--- src/rtl/uart_tx_arbiter.sv ---
// Round-robin arbiter sharing one uart_tx among num_req byte sources, with
// optional per-requester burst lock bounded by max_burst consecutive grants.
module uart_tx_arbiter #(
  parameter int unsigned num_req   = 4,
  parameter int unsigned data_bits = 8,
  parameter int unsigned max_burst = 16
) (
  input  logic                           clk,
  input  logic                           reset,
  input  logic [num_req-1:0]             req,
  input  logic [num_req-1:0]             lock,
  input  logic [num_req*data_bits-1:0]   req_data,
  output logic [num_req-1:0]             ack,
  output logic [((num_req > 1) ? $clog2(num_req) : 1)-1:0] grant_id,
  output logic                           busy,
  output logic                           tx_start,
  output logic [data_bits-1:0]           tx_din,
  input  logic                           tx_done_tick
);

  localparam int unsigned GW = (num_req > 1) ? $clog2(num_req) : 1;
  localparam int unsigned BW = (max_burst > 1) ? $clog2(max_burst) : 1;

  typedef enum logic [1:0] {IDLE, START, WAIT, ACK} state_t;

  state_t                 state_q, state_d;
  logic [num_req-1:0]     ack_q, ack_d;
  logic                   tx_start_q, tx_start_d;
  logic [data_bits-1:0]   tx_din_q, tx_din_d;
  logic [GW-1:0]          grant_id_q, grant_id_d;
  logic                   busy_q, busy_d;
  logic [GW-1:0]          rr_q, rr_d;
  logic [BW-1:0]          burst_cnt_q, burst_cnt_d;
  logic                   locked_q, locked_d;

  logic [GW-1:0]          rr_win;
  logic                   rr_found;
  logic [31:0]            idx;
  logic [GW-1:0]          win;
  logic                   win_vld;

  // First requester at or after the rr pointer, wrapping at num_req.
  always_comb begin
    rr_win   = '0;
    rr_found = 1'b0;
    idx      = '0;
    for (int unsigned i = 0; i < num_req; i++) begin
      idx = 32'(rr_q) + i;
      if (idx >= num_req) idx = idx - num_req;
      if (!rr_found && req[idx[GW-1:0]]) begin
        rr_found = 1'b1;
        rr_win   = idx[GW-1:0];
      end
    end
  end

  always_comb begin
    state_d     = state_q;
    ack_d       = '0;
    tx_start_d  = 1'b0;
    tx_din_d    = tx_din_q;
    grant_id_d  = grant_id_q;
    busy_d      = 1'b0;
    rr_d        = rr_q;
    burst_cnt_d = burst_cnt_q;
    locked_d    = locked_q;
    win         = rr_win;
    win_vld     = rr_found;

    case (state_q)
      IDLE: begin
        if (locked_q && req[grant_id_q]) begin
          win     = grant_id_q;
          win_vld = 1'b1;
        end else if (locked_q) begin
          locked_d    = 1'b0;
          burst_cnt_d = '0;
        end
        if (win_vld) begin
          tx_din_d   = req_data[32'(win)*data_bits +: data_bits];
          grant_id_d = win;
          state_d    = START;
        end
      end
      START: state_d = WAIT;
      WAIT:  if (tx_done_tick) state_d = ACK;
      ACK: begin
        state_d = IDLE;
        if (lock[grant_id_q] && (32'(burst_cnt_q) < max_burst - 1)) begin
          locked_d    = 1'b1;
          burst_cnt_d = burst_cnt_q + 1'b1;
        end else begin
          locked_d    = 1'b0;
          burst_cnt_d = '0;
          if (32'(grant_id_q) == num_req - 1) rr_d = '0;
          else                                rr_d = grant_id_q + 1'b1;
        end
      end
      default: state_d = IDLE;
    endcase

    // Outputs are decoded from the next state so they line up with it once registered.
    tx_start_d = (state_d == START);
    busy_d     = (state_d != IDLE);
    if (state_d == ACK) ack_d[grant_id_d] = 1'b1;
  end

  always_ff @(posedge clk) begin
    if (reset) begin
      state_q     <= IDLE;
      ack_q       <= '0;
      tx_start_q  <= 1'b0;
      tx_din_q    <= '0;
      grant_id_q  <= '0;
      busy_q      <= 1'b0;
      rr_q        <= '0;
      burst_cnt_q <= '0;
      locked_q    <= 1'b0;
    end else begin
      state_q     <= state_d;
      ack_q       <= ack_d;
      tx_start_q  <= tx_start_d;
      tx_din_q    <= tx_din_d;
      grant_id_q  <= grant_id_d;
      busy_q      <= busy_d;
      rr_q        <= rr_d;
      burst_cnt_q <= burst_cnt_d;
      locked_q    <= locked_d;
    end
  end

  assign ack      = ack_q;
  assign tx_start = tx_start_q;
  assign tx_din   = tx_din_q;
  assign grant_id = grant_id_q;
  assign busy     = busy_q;

endmodule

--- config.mk ---
export PLATFORM = asap7
export DESIGN_NAME = uart_tx_arbiter
export DESIGN_NICKNAME = d
export VERILOG_FILES = /design/src/rtl/uart_tx_arbiter.sv
export SDC_FILE = /design/constraint.sdc
export NUM_CORES = 1
export LEC_CHECK = 0
export ABC_AREA = 1
export BUFFER_PORTS_ARGS = -buffer_cell BUFx2_ASAP7_75t_R
export CORE_MARGIN = 2
export CORE_UTILIZATION = 50
export CORNER = BC
export CTS_CLUSTER_DIAMETER = 20
export DETAILED_ROUTE_END_ITERATION = 8
export PLACE_DENSITY = 0.77
export SYNTH_ARGS = -nofsm -noshare
export SYNTH_HDL_FRONTEND = slang
export SYNTH_SLANG_ARGS = --single-unit
--- constraint.sdc ---
# times in ps, capacitances in fF
create_clock -name clk -period 420 [get_ports clk]
set_clock_uncertainty 20 [all_clocks]
set_input_delay 63 -clock clk [delete_from_list [all_inputs] [get_ports clk]]
set_output_delay 63 -clock clk [all_outputs]
set_load 1 [all_outputs]
### Word-level counts from Yosys, hierarchy flattened

Index checks and enable logic that the tools add are counted.

| storage, ports and cells | value |
|---|---|
| word-level logic and storage cells | 101 |
| output and inout port bits | 16 |
| memory bits (read-only) | 0 |
| input bits | 43 |
| flip-flop bits (word level) | 25 |
| memory bits (writable) | 0 |
| latch bits | 0 |
| memories | 0 |

| operators by class | value |
|---|---|
| bitwise operators | 2 |
| mux-type cells | 43 |
| divide/modulo/power cells | 0 |
| order comparisons | 12 |
| multipliers | 0 |
| shifts and indexed selects | 1 |
| equality and inequality tests | 8 |
| reductions and logical operators | 17 |
| $add $sub $neg | 9 |

Operator list:

| cell | number |
|---|---|
| $shiftx 32x6->8 | 1 |
| $mux 2 | 15 |
| $lt 2x3->1 const B | 6 |
| $mux 1 | 15 |
| $bmux 1 s2 | 6 |
| $mux 4 | 3 |
| $ge 3x3->1 const B | 3 |
| $eq 2x2->1 const B | 4 |
| $pmux 2 s4 | 1 |
| $pmux 4 s2 | 1 |
| $sub 2x1->2 const B | 4 |
| $add 2x2->3 const B | 2 |
| $logic_and 1x1->1 | 6 |
| $reduce_and 2->1 | 3 |
| $add 4x1->4 const B | 1 |
| $eq 2x1->1 const B | 2 |
| $lt 4x4->1 const B | 1 |
| $ne 2x2->1 const B | 2 |
| $reduce_bool 2->1 | 2 |
| $add 2x1->3 const B | 1 |
| $ge 2x3->1 const B | 1 |
| $logic_not 1->1 | 3 |
| $reduce_and 3->1 | 1 |
| $add 2x1->2 const B | 1 |
| 6 further kinds | 7 |

### Logic depth before layout (Yosys ltp)

Gate-level depths: netlist of run 1.

| logic depth | value |
|---|---|
| depth in word-level cells | 22 |
| mapped depth | 14 |
| depth with buffers taken out | 13 |

### Least setup slack after synthesis of run 1

Ideal clock, no wire load.

| path | value |
|---|---|
| path type | reg-to-reg |
| start | reg rr_q[0] |
| end | reg tx_din_q[0] (netlist: tx_din[0]) |
| data required time | 385.3 ps |
| setup slack | 146.7 ps |
| clock period less this slack | 273.3 ps |
| library setup time | 14.7 ps |
| path buffers | 1 |
| data arrival time | 238.6 ps |
| stages on the path, launching flop included | 13 |
| cell sequence | DFFHQNx1 -> XOR2x2 -> INVx3 -> NAND2x2 -> NAND2x1 -> NAND2x1 -> NAND2x1 -> AOI21x1 -> BUFx6f -> OAI21x1 -> NOR2x1 -> NOR2x1 -> AOI21x1 |

| on the way | value |
|---|---|
| cells in the longest elaborated chain, start to end | 17 |
| elaborated cells on any way between the ends | 43 |
| those cells by class | add/sub: 7; order compare: 4; shift: 1; mux: 24; reduce/logical: 7 |

RTL lines:

| element | RTL line | source |
|---|---|---|
| start: declaration | 32 | `logic [GW-1:0] rr_q, rr_d;` |
| start signal: assignment | 126 | `rr_q <= rr_d;` |
| branches (longest 17 deep; another with $add 2x1->3) | n/a |  |
| end signal: assignment | 123 | `tx_din_q <= tx_din_d;` |
| end: declaration | 29 | `logic [data_bits-1:0] tx_din_q, tx_din_d;` |

Several ways; the timed one is not identified. The select of a mux whose other input is x is not followed.
A chain may end at the register's enable or synchronous reset.

### Final worst setup path of run 1

| path | value |
|---|---|
| start | reg rr_q[0] |
| end | reg ack_q[1] (netlist: ack[1]) |

| on the way | value |
|---|---|
| cells in the longest elaborated chain, start to end | 22 |
| elaborated cells on any way between the ends | 53 |
| those cells by class | add/sub: 7; order compare: 6; eq/ne: 1; mux: 30; bitwise: 1; reduce/logical: 8 |

RTL lines:

| element | RTL line | source |
|---|---|---|
| branches (longest 22 deep; another with $add 2x1->3) | n/a |  |
| end signal: assignment | 121 | `ack_q <= ack_d;` |
| end: declaration | 27 | `logic [num_req-1:0] ack_q, ack_d;` |

Several ways; the timed one is not identified. The select of a mux whose other input is x is not followed.

==> impl_metrics.csv, run 1 <==
group,metric,value,unit
global_route,gr-total-overflow,0,
sta,fmaxAchievable,2910,MHz
routing,firstDrtPassIters,2,
routing,viasPerCell,5.80,
pwr,power.share.switching,42.8,%
routing,drt-total-wl,572,µm
sta,setup_viol,0,
sta,finalMaxSlewViolations,0,
global_route,grt_use_total,5.26,%
cts,clock-root-buffer,"BUFx2",
critical_path,r2r_start,"rr_q[0]",
critical_path,startpoint,"rr_q[0]",
sta,min_period,343,ps
floorplan,design.portCount,59,
pwr,sequentialPowerShare,36.2,%
cts,cts_setup_buffers,0,
critical_path,cp.required,429,ps
floorplan,die_y,11.6,µm
placed_design,hpwl,500,µm
layout,drive_above_1_share,29.0,%
cts,clk_latency,37,ps
global_route,grt_pass1_wl,955,µm
floorplan,die_area,135,µm²
cts,clock_sinks,25,
logic_synthesis,synth_nets,305,
routing,post_drt_wl_per_cell,1.54,µm
floorplan,start_util,52.8,%
layout,fill_cells,330,
min_path,worstHoldEndpoint,"busy",
layout,ff_latch_area,7.29,µm²
pwr,p_sw,140,µW
logic_synthesis,synthesis.area,28.9,µm²
floorplan,fp.dieW,11.6,µm
sta,hold_viol,0,
job,max_cap_viol_count,0,
logic_synthesis,netlist_instances,262,
cts,cts.clk_slew.worst_paths,31,ps
critical_path,timing.reg2reg.setup_slack,77,ps
placed_design,port_buffers,58,
critical_path,path_max_fanout,17,
logic_synthesis,synth.most_common_cell,"NAND2x1",
sta,slew_headroom,61.6,%
pwr,clockPowerShare,12.2,%
min_path,worstHoldStart,"reset",
critical_path,crit_type,"reg -> reg",
layout,final_util,62.2,%
logic_synthesis,yosysSeqAreaShare,25.3,%
layout,syn_to_final_growth,17.9,%
critical_path,arrival,352,ps
logic_synthesis,synth_cell_types,25,
cts,cts_tree,"built",
routing,drtIter0Drc,27,
pwr,internal_power,187,µW
global_route,grt_max_degree,18,
floorplan,core_area,54.7,µm²
cts,cts-resized-gates,0,
sta,setup_tns,0,ps
placed_design,gp_congestion,0.559,
layout,nets,361,
min_path,min_delay_path_depth,2,
logic_synthesis,synth_common_cells,"49 x NAND2x1, 46 x NOR2x1, 38 x INVx1",
routing,drcViolationCount,0,
layout,multi_input_area,18.7,µm²
run_status,outcome,"completed",
routing,vias,2150,
pwr,p_leak,19.9,nW
sta,rsz0062_at_grt,"no",
min_path,hold_class,"in -> reg",
logic_synthesis,synth_flop_cell,"DFFHQNx1",
logic_synthesis,ys_seq_elements,25,
sta,min_period_over_period,81.7,%
critical_path,endpoint_kind,"register",
logic_synthesis,avgSynthCellArea,0.110,µm²
logic_synthesis,synth_area_leaders,"DFFHQNx1 25%, NAND2x1 15%, NOR2x1 14%, AOI21x1 12%, OAI21x1 7.3%",
logic_synthesis,synthArstFlopShare,0,%
critical_path,r2r_end,"ack[1]",
pwr,irDropWorstVdd,0.00220,V
critical_path,cp-start-kind,"register",
critical_path,reg2reg_depth,10,
logic_synthesis,synth_top_area_cell,"DFFHQNx1",
global_route,grt_pass1_vias,2123,
routing,postRouteAntennaNets,0,
pwr,power.density,9630,nW/µm²
layout,antenna_cells,0,
cts,cts_buffer_depth,2,
logic_synthesis,yosysWarnings,1,
cts,htree_levels,1,
pwr,combPwrFrac,51.6,%
floorplan,rows,27,
cts,cts_inserted_buffers,3,
sta,worst_pin_slew,123,ps
cts,ctsHoldBuffers,0,
logic_synthesis,synth_top_area_share,25.3,%
-- state kept, by name, indices dropped and copies added, names as in the netlist --
name	flops
ack	4
burst_cnt_q	4
busy	1
grant_id	2
locked_q	1
rr_q	2
state_q	2
tx_din	8
tx_start	1
-- cell usage in the layout, fill, tap and decap left out, types with 2 or more instances in the layout --
master and n:
NAND2x2 4, BUFx2 62, OA21x2 6, NAND2x1 49, AOI21x1 29, DFFHQNx1 25, AND2x2 6, AO21x1 11
AND3x1 8, INVx3 2, INVx1 38, OAI21x1 18, NOR2x1 46, OA211x2 4
-- critical path, cell delays in order, from the launching register on --
cell	delay (ps)
DFFHQNx1	89
XOR2x2	49
INVx3	14
NAND2x2	9
NAND2x1	15
NAND2x1	9
NAND2x1	11
AOI21x1	44
AO21x1	38
INVx1	12
AND3x1	19
-- final cells by class --
type	count	area share, %
clock buffers	4	0.857
repair buffers	59	12.7
inverters	41	5.57
well taps	54	4.63
flip-flops and latches	25	21.4
multi-input cells	188	54.8
-- worst max path at each step --
stage                            to  cells after the start
after floorplan           tx_din[0]                     12
final                        ack[1]                     10
after CTS                    ack[3]                     10
after detailed placement     ack[3]                     10
after global placement       ack[3]                     10
after global routing      tx_din[7]                     12
-- power groups by stage --
stage	registers [mW]	clock network (mW)	logic, mW
after floorplan	0.119	0	0.148
after global placement	0.122	0	0.169
after detailed placement	0.122	0	0.170
after CTS	0.119	0.0401	0.171
after global routing	0.119	0.0429	0.179
final	0.118	0.0399	0.169
-- through the flow --
step	cells	total power, mW	setup slack, ps	area, µm²	hold slack, ps
2_1_floorplan	262	0.266	147	28.9	24.0
3_3_place_gp	367	0.291	83.1	33.7	25.2
3_5_place_dp	367	0.292	79.9	33.7	25.5
4_1_cts	371	0.330	79.2	34.0	24.0
5_1_grt	371	0.341	63.5	34.0	23.6
6_report	371	0.328	76.9	34.0	24.2
-- layer usage --
layer	up-vias	routed length, µm	global-route usage [%]
M7	-	0	0
M6	0	0	0
M5	0	20	1.03
M4	25	83	4.20
M3	110	253	10.1
M2	1085	215	10.4
M1	930	-	-
-- kinds of logic (layout without fill, tap and decap cells) --
group,count (synthesis),count (layout),synth area share (%)
and+or+nand+nor,116,116,36.4
xor gates and xnor gates,2,2,1.11
DFF,25,25,25.3
AOI/OAI and AO/OA,70,70,27.2
buffers and inverters,49,104,10.1
Power figures use the tool's default switching activity.
==> run 2: changes to the inputs <==
- ABC_AREA: 1 -> 0
- CORE_UTILIZATION: 50 -> 47
- PLACE_DENSITY: 0.77 -> 0.78
- clock period: 420 -> 285 ps (I/O delays scaled with it)
==> run 2 against run 1 <==
  * Setup slack got worse by 44 ps
  * Worst hold slack got worse by 16 ps
  * Global-route usage shrank 0.20 points
  * Combinational power is 47% higher
  * Cell count fell by 19%
  * Total power grew 58%
  * First-iteration DRC count increased by 52%
  * Count of clock-buffer cells in the layout stayed put
  * Non-clock buffer count rose by 2
  * Maximum frequency grew 36%
  * Final area fell by 14%
  * Critical path type unchanged
  * Highest routed layer unchanged
==> impl_metrics.csv, run 2 <==
group,metric,value,unit
critical_path,cp.required,293,ps
routing,drt-total-wl,523,µm
sta,fmaxAchievable,3970,MHz
critical_path,path_max_fanout,8,
logic_synthesis,synth_area_leaders,"DFFHQNx1 31%, AO22x1 8.8%, AND2x2 8.1%, OA211x2 6.3%, INVx1 5.3%",
min_path,hold_class,"in -> reg",
routing,viasPerCell,6.28,
cts,cts_tree,"built",
sta,setup_viol,0,
critical_path,reg2reg_depth,6,
logic_synthesis,synth_top_area_share,30.5,%
critical_path,r2r_start,"grant_id[0]",
layout,antenna_cells,0,
floorplan,core_area,47.7,µm²
cts,cts-resized-gates,0,
logic_synthesis,synth_nets,239,
sta,min_period_over_period,88.5,%
critical_path,arrival,260,ps
pwr,irDropWorstVdd,0.00342,V
global_route,grt_use_total,5.06,%
logic_synthesis,avgSynthCellArea,0.122,µm²
layout,fill_cells,264,
min_path,worstHoldEndpoint,"locked_q",
cts,cts_buffer_depth,2,
cts,cts.clk_slew.worst_paths,32,ps
cts,clk_latency,38,ps
critical_path,r2r_end,"tx_din[3]",
layout,layout_common_cells,"63 x BUFx2, 29 x INVx1, 25 x DFFHQNx1",
routing,dr_wl_m3,227,µm
pwr,p_leak,17.3,nW
cts,htree_levels,1,
placed_design,port_buffers,58,
logic_synthesis,yosysWarnings,1,
global_route,grt_pass1_vias,1793,
routing,drcViolationCount,0,
layout,syn_to_final_growth,22.3,%
sta,finalMaxSlewViolations,0,
sta,slew_headroom,76.8,%
min_path,min_delay_path_depth,3,
min_path,worstHoldStart,"reset",
routing,firstDrtPassIters,4,
placed_design,gp_congestion,0.520,
logic_synthesis,ys_seq_elements,25,
layout,final_cell_count_no_fill,300,
routing,vias,1884,
job,max_cap_viol_count,0,
sta,hold_viol,0,
cts,clock_sinks,25,
floorplan,die_y,11.1,µm
layout,drive_above_1_share,48.0,%
logic_synthesis,synth.most_common_cell,"INVx1",
run_status,outcome,"completed",
logic_synthesis,netlist_instances,196,
sta,setup_tns,0,ps
placed_design,hpwl,438,µm
sta,rsz0062_at_grt,"no",
floorplan,fp.dieW,11.1,µm
sta,worst_pin_slew,74.4,ps
critical_path,timing.reg2reg.setup_slack,33,ps
pwr,power.density,17700,nW/µm²
logic_synthesis,synth_top_area_cell,"DFFHQNx1",
routing,drtIter0Drc,41,
cts,cts_inserted_buffers,3,
logic_synthesis,yosysSeqAreaShare,30.5,%
logic_synthesis,synth_common_cells,"29 x INVx1, 25 x DFFHQNx1, 22 x AND2x2",
routing,m4WireLength,72,µm
placed_design,dp.cells,295,
floorplan,die_area,124,µm²
routing,postRouteAntennaNets,0,
global_route,gr-total-overflow,0,
logic_synthesis,synthArstFlopShare,0,%
cts,clock-root-buffer,"BUFx2",
floorplan,design.portCount,59,
critical_path,crit_type,"reg -> reg",
routing,post_drt_wl_per_cell,1.74,µm
routing,wl_m2,190,µm
sta,min_period,252,ps
layout,nets,294,
global_route,grt_pass1_wl,827,µm
logic_synthesis,synth_flop_cell,"DFFHQNx1",
global_route,grt_max_degree,18,
layout,largest_reg_flops,8,
logic_synthesis,synth_cell_types,31,
logic_synthesis,synthesis.area,23.9,µm²
critical_path,endpoint_kind,"register",
floorplan,rows,25,
cts,cts_setup_buffers,0,
floorplan,start_util,50.0,%
layout,mostFrequentLayoutCell,"BUFx2",
critical_path,cp-start-kind,"register",
## run 2: cell count changes in the layout (fill, tap and decap cells not counted), moves of 12 or more
cell     previous run  this run
AOI21x1            29         3
AO22x1              0        16
OAI21x1            18         6
NAND2x1            49        13
AND2x2              6        22
NOR2x1             46         6
## run 2: cell type report
cell class | count | area (µm²) | share of cell area (%)
Multi-Input combinational cell | 130 | 14.4 | 49.2
Timing Repair Buffer | 61 | 4.48 | 15.3
Inverter | 30 | 1.34 | 4.59
Tap cell | 50 | 1.46 | 4.99
Sequential cell | 25 | 7.29 | 25.0
Clock buffer | 4 | 0.292 | 0.998
## run 2: worst max-delay path by stage
stage                            from        end  slack [ps]
final                     grant_id[0]  tx_din[3]          33
after global routing      grant_id[0]  tx_din[4]          27
after CTS                 grant_id[0]  tx_din[4]          34
after detailed placement  grant_id[0]  tx_din[4]          36
after global placement    grant_id[0]  tx_din[7]          37
after floorplan           grant_id[0]  tx_din[1]          55
## run 2: layer usage
layer | track usage, % | part of all wire (%) | vias to the layer above
M7 | 0 | 0 | -
M6 | 0 | 0 | 0
M5 | 2.37 | 6.1 | 0
M4 | 3.02 | 14 | 34
M3 | 9.39 | 43 | 114
M2 | 10.0 | 36 | 935
M1 | - | - | 801
## run 2: power breakdown
part	internal (mW)	total [mW]	switching (mW)
logic	0.126	0.248	0.122
clock network	0.0189	0.0588	0.0399
registers	0.184	0.210	0.0261
total	0.330	0.517	0.188
## run 2: worst max-delay path, cell delays in order, from the launching register on
cell	delay, ps
DFFHQNx1	59
AND2x4	25
AO21x2	22
AO22x2	22
OR3x2	29
AOI211x1	28
AO221x2	37
## run 2: kinds of logic (layout without fill, tap and decap cells)
| family | count (synthesis) | in the layout | synth area share, % |
|---|---|---|---|
| buf+inv | 41 | 95 | 9.40 |
| compound gates | 63 | 63 | 33.9 |
| simple gates | 65 | 65 | 24.9 |
| xor+xnor | 2 | 2 | 1.34 |
| flops | 25 | 25 | 30.5 |
## run 2: repair_timing
action | CTS | global route
setup endpoints to repair | 0 | 0
hold buffers | 1 | 0
hold endpoints to repair | 2 | 0
## run 2: metrics by stage
step / cell area [µm²] / util, % / hold WS, ps / setup WS (ps) / total power, mW
2_1_floorplan: 23.9 / - / 17.7 / 54.6 / 0.414
3_3_place_gp: 28.9 / 60.4 / 19.2 / 37.3 / 0.463
3_5_place_dp: 28.9 / 60.4 / 19.7 / 36.0 / 0.465
4_1_cts: 29.2 / 61.2 / 6.81 / 33.8 / 0.520
5_1_grt: 29.2 / 61.2 / 6.87 / 27.4 / 0.536
6_report: 29.2 / 61.2 / 7.74 / 32.9 / 0.517
==> run 3: changes to the inputs <==
- CORE_UTILIZATION: 47 -> 52
- PLACE_DENSITY: 0.78 -> 0.81
- clock period: 285 -> 270 ps (I/O delays scaled with it)
==> run 3 against run 2 <==
  * Wire length increased by 0.96%
  * Cell count down 0.33%
  * Flip-flop and latch count stayed put
==> impl_metrics.csv, run 3 (synthesis results as in run 2) <==
group,metric,value,unit
run_status,outcome,"completed",
cts,ctsHoldBuffers,1,
sta,finalMaxSlewViolations,0,
global_route,grt_max_degree,18,
sta,hold_viol,0,
routing,m4WireLength,60,µm
cts,clock_sinks,25,
job,max_cap_viol_count,0,
layout,syn_to_final_growth,22.4,%
layout,largest_reg_flops,8,
sta,setup_viol,0,
critical_path,slowest_stage,"DFFHQNx1",
routing,firstDrtPassIters,4,
placed_design,hpwl,439,µm
min_path,hold_class,"in -> reg",
sta,fmaxAchievable,3940,MHz
routing,drtIter0Drc,22,
layout,antenna_cells,0,
pwr,irDropWorstVdd,0.00368,V
layout,mostFrequentLayoutCell,"BUFx2",
sta,worst_pin_slew,75.5,ps
cts,clk_latency,36,ps
sta,min_period,254,ps
cts,clock-root-buffer,"BUFx2",
routing,drt-total-wl,528,µm
cts,cts_setup_buffers,0,
sta,min_period_over_period,94.1,%
floorplan,die_area,116,µm²
critical_path,cp.required,278,ps
placed_design,gp_congestion,0.506,
critical_path,cp-start-kind,"register",
floorplan,die_y,10.8,µm
floorplan,core_area,43.4,µm²
critical_path,worstPathCellList,"AND2x4 > AO21x2 > AO22x2 > OR3x2 > AOI211x1 > AO221x2",
layout,layout_common_cells,"63 x BUFx2, 29 x INVx1, 25 x DFFHQNx1",
pwr,total_power,545,µW
cts,cts.clk_slew.worst_paths,30,ps
routing,dr_wl_m3,224,µm
routing,postRouteAntennaNets,0,
layout,final_area,29.2,µm²
cts,cts_inserted_buffers,3,
floorplan,start_util,55.1,%
routing,wl_m2,203,µm
global_route,gr-total-overflow,0,
pwr,power.density,18600,nW/µm²
critical_path,crit_type,"reg -> reg",
floorplan,design.portCount,59,
cts,htree_levels,1,
cts,cts-resized-gates,0,
critical_path,endpoint_kind,"register",
routing,viasPerCell,6.42,
layout,drive_above_1_share,48.2,%
routing,post_drt_wl_per_cell,1.77,µm
critical_path,path_max_fanout,8,
sta,slew_headroom,76.4,%
pwr,p_leak,17.3,nW
global_route,grt_pass1_wl,846,µm
global_route,grt_pass1_vias,1862,
critical_path,max_stage_delay,60,ps
floorplan,rows,24,
placed_design,postPlaceCellArea,28.9,µm²
layout,nets,295,
cts,cts_tree,"built",
critical_path,arrival,263,ps
routing,drcViolationCount,0,
floorplan,fp.dieW,10.8,µm
placed_design,port_buffers,58,
routing,vias,1919,
cts,cts_buffer_depth,2,
global_route,grt_use_total,5.59,%
sta,setup_tns,0,ps
sta,rsz0062_at_grt,"no",
[run 3: cell types whose count changed in the layout (fill, tap and decap cells not counted)]
cell / before / now
BUFx3: 2 / 3
[run 3: final cells by class]
cell class | instances | area (µm²)
sequential | 25 | 7.29
timing repair buffer | 62 | 4.56
fill | 236 | 14.1
tap | 48 | 1.40
multi-input combinational | 130 | 14.4
inverter | 30 | 1.34
clock buffer | 4 | 0.292
[run 3: power by group]
group | total, mW | internal, mW | switching, mW
Clock | 0.0613 | 0.0199 | 0.0414
Sequential | 0.222 | 0.194 | 0.0276
Combinational | 0.261 | 0.134 | 0.128
Total | 0.545 | 0.348 | 0.196
[run 3: path summary, 6_finish.rpt]
check	depth (start not counted)	from	slack, ps	to
worst max register to register	6	grant_id[0]	16	tx_din[3]
worst min register to register	1	burst_cnt_q[3]	20	burst_cnt_q[3]
worst max-delay path	6	grant_id[0]	16	tx_din[3]
worst min-delay path	3	reset	6	locked_q
[run 3: metal layers]
layer  part of all wire [%]  track usage, %  vias to the layer above
M6                        0               0                        0
M3                       42            10.4                      114
M1                        -               -                      803
M5                      7.6            2.55                        0
M7                        0               0                        -
M2                       38            11.6                      968
M4                       11            2.80                       34
[run 3: stage by stage]
stage	hold slack, ps	std cells	utilization [%]	setup slack [ps]
3_3_place_gp	19.3	294	66.6	20.5
6_report	6.28	299	67.4	15.9
3_5_place_dp	18.9	294	66.6	16.7
2_1_floorplan	17.7	196	-	39.6
5_1_grt	4.91	299	67.4	8.92
4_1_cts	5.84	299	67.4	16.6
[run 3: worst max-delay path, delay by kind of cell, from the launching register on]
family / cells / cell delay, ps
simple gates: 2 / 54
compound gates: 4 / 110
flops: 1 / 60
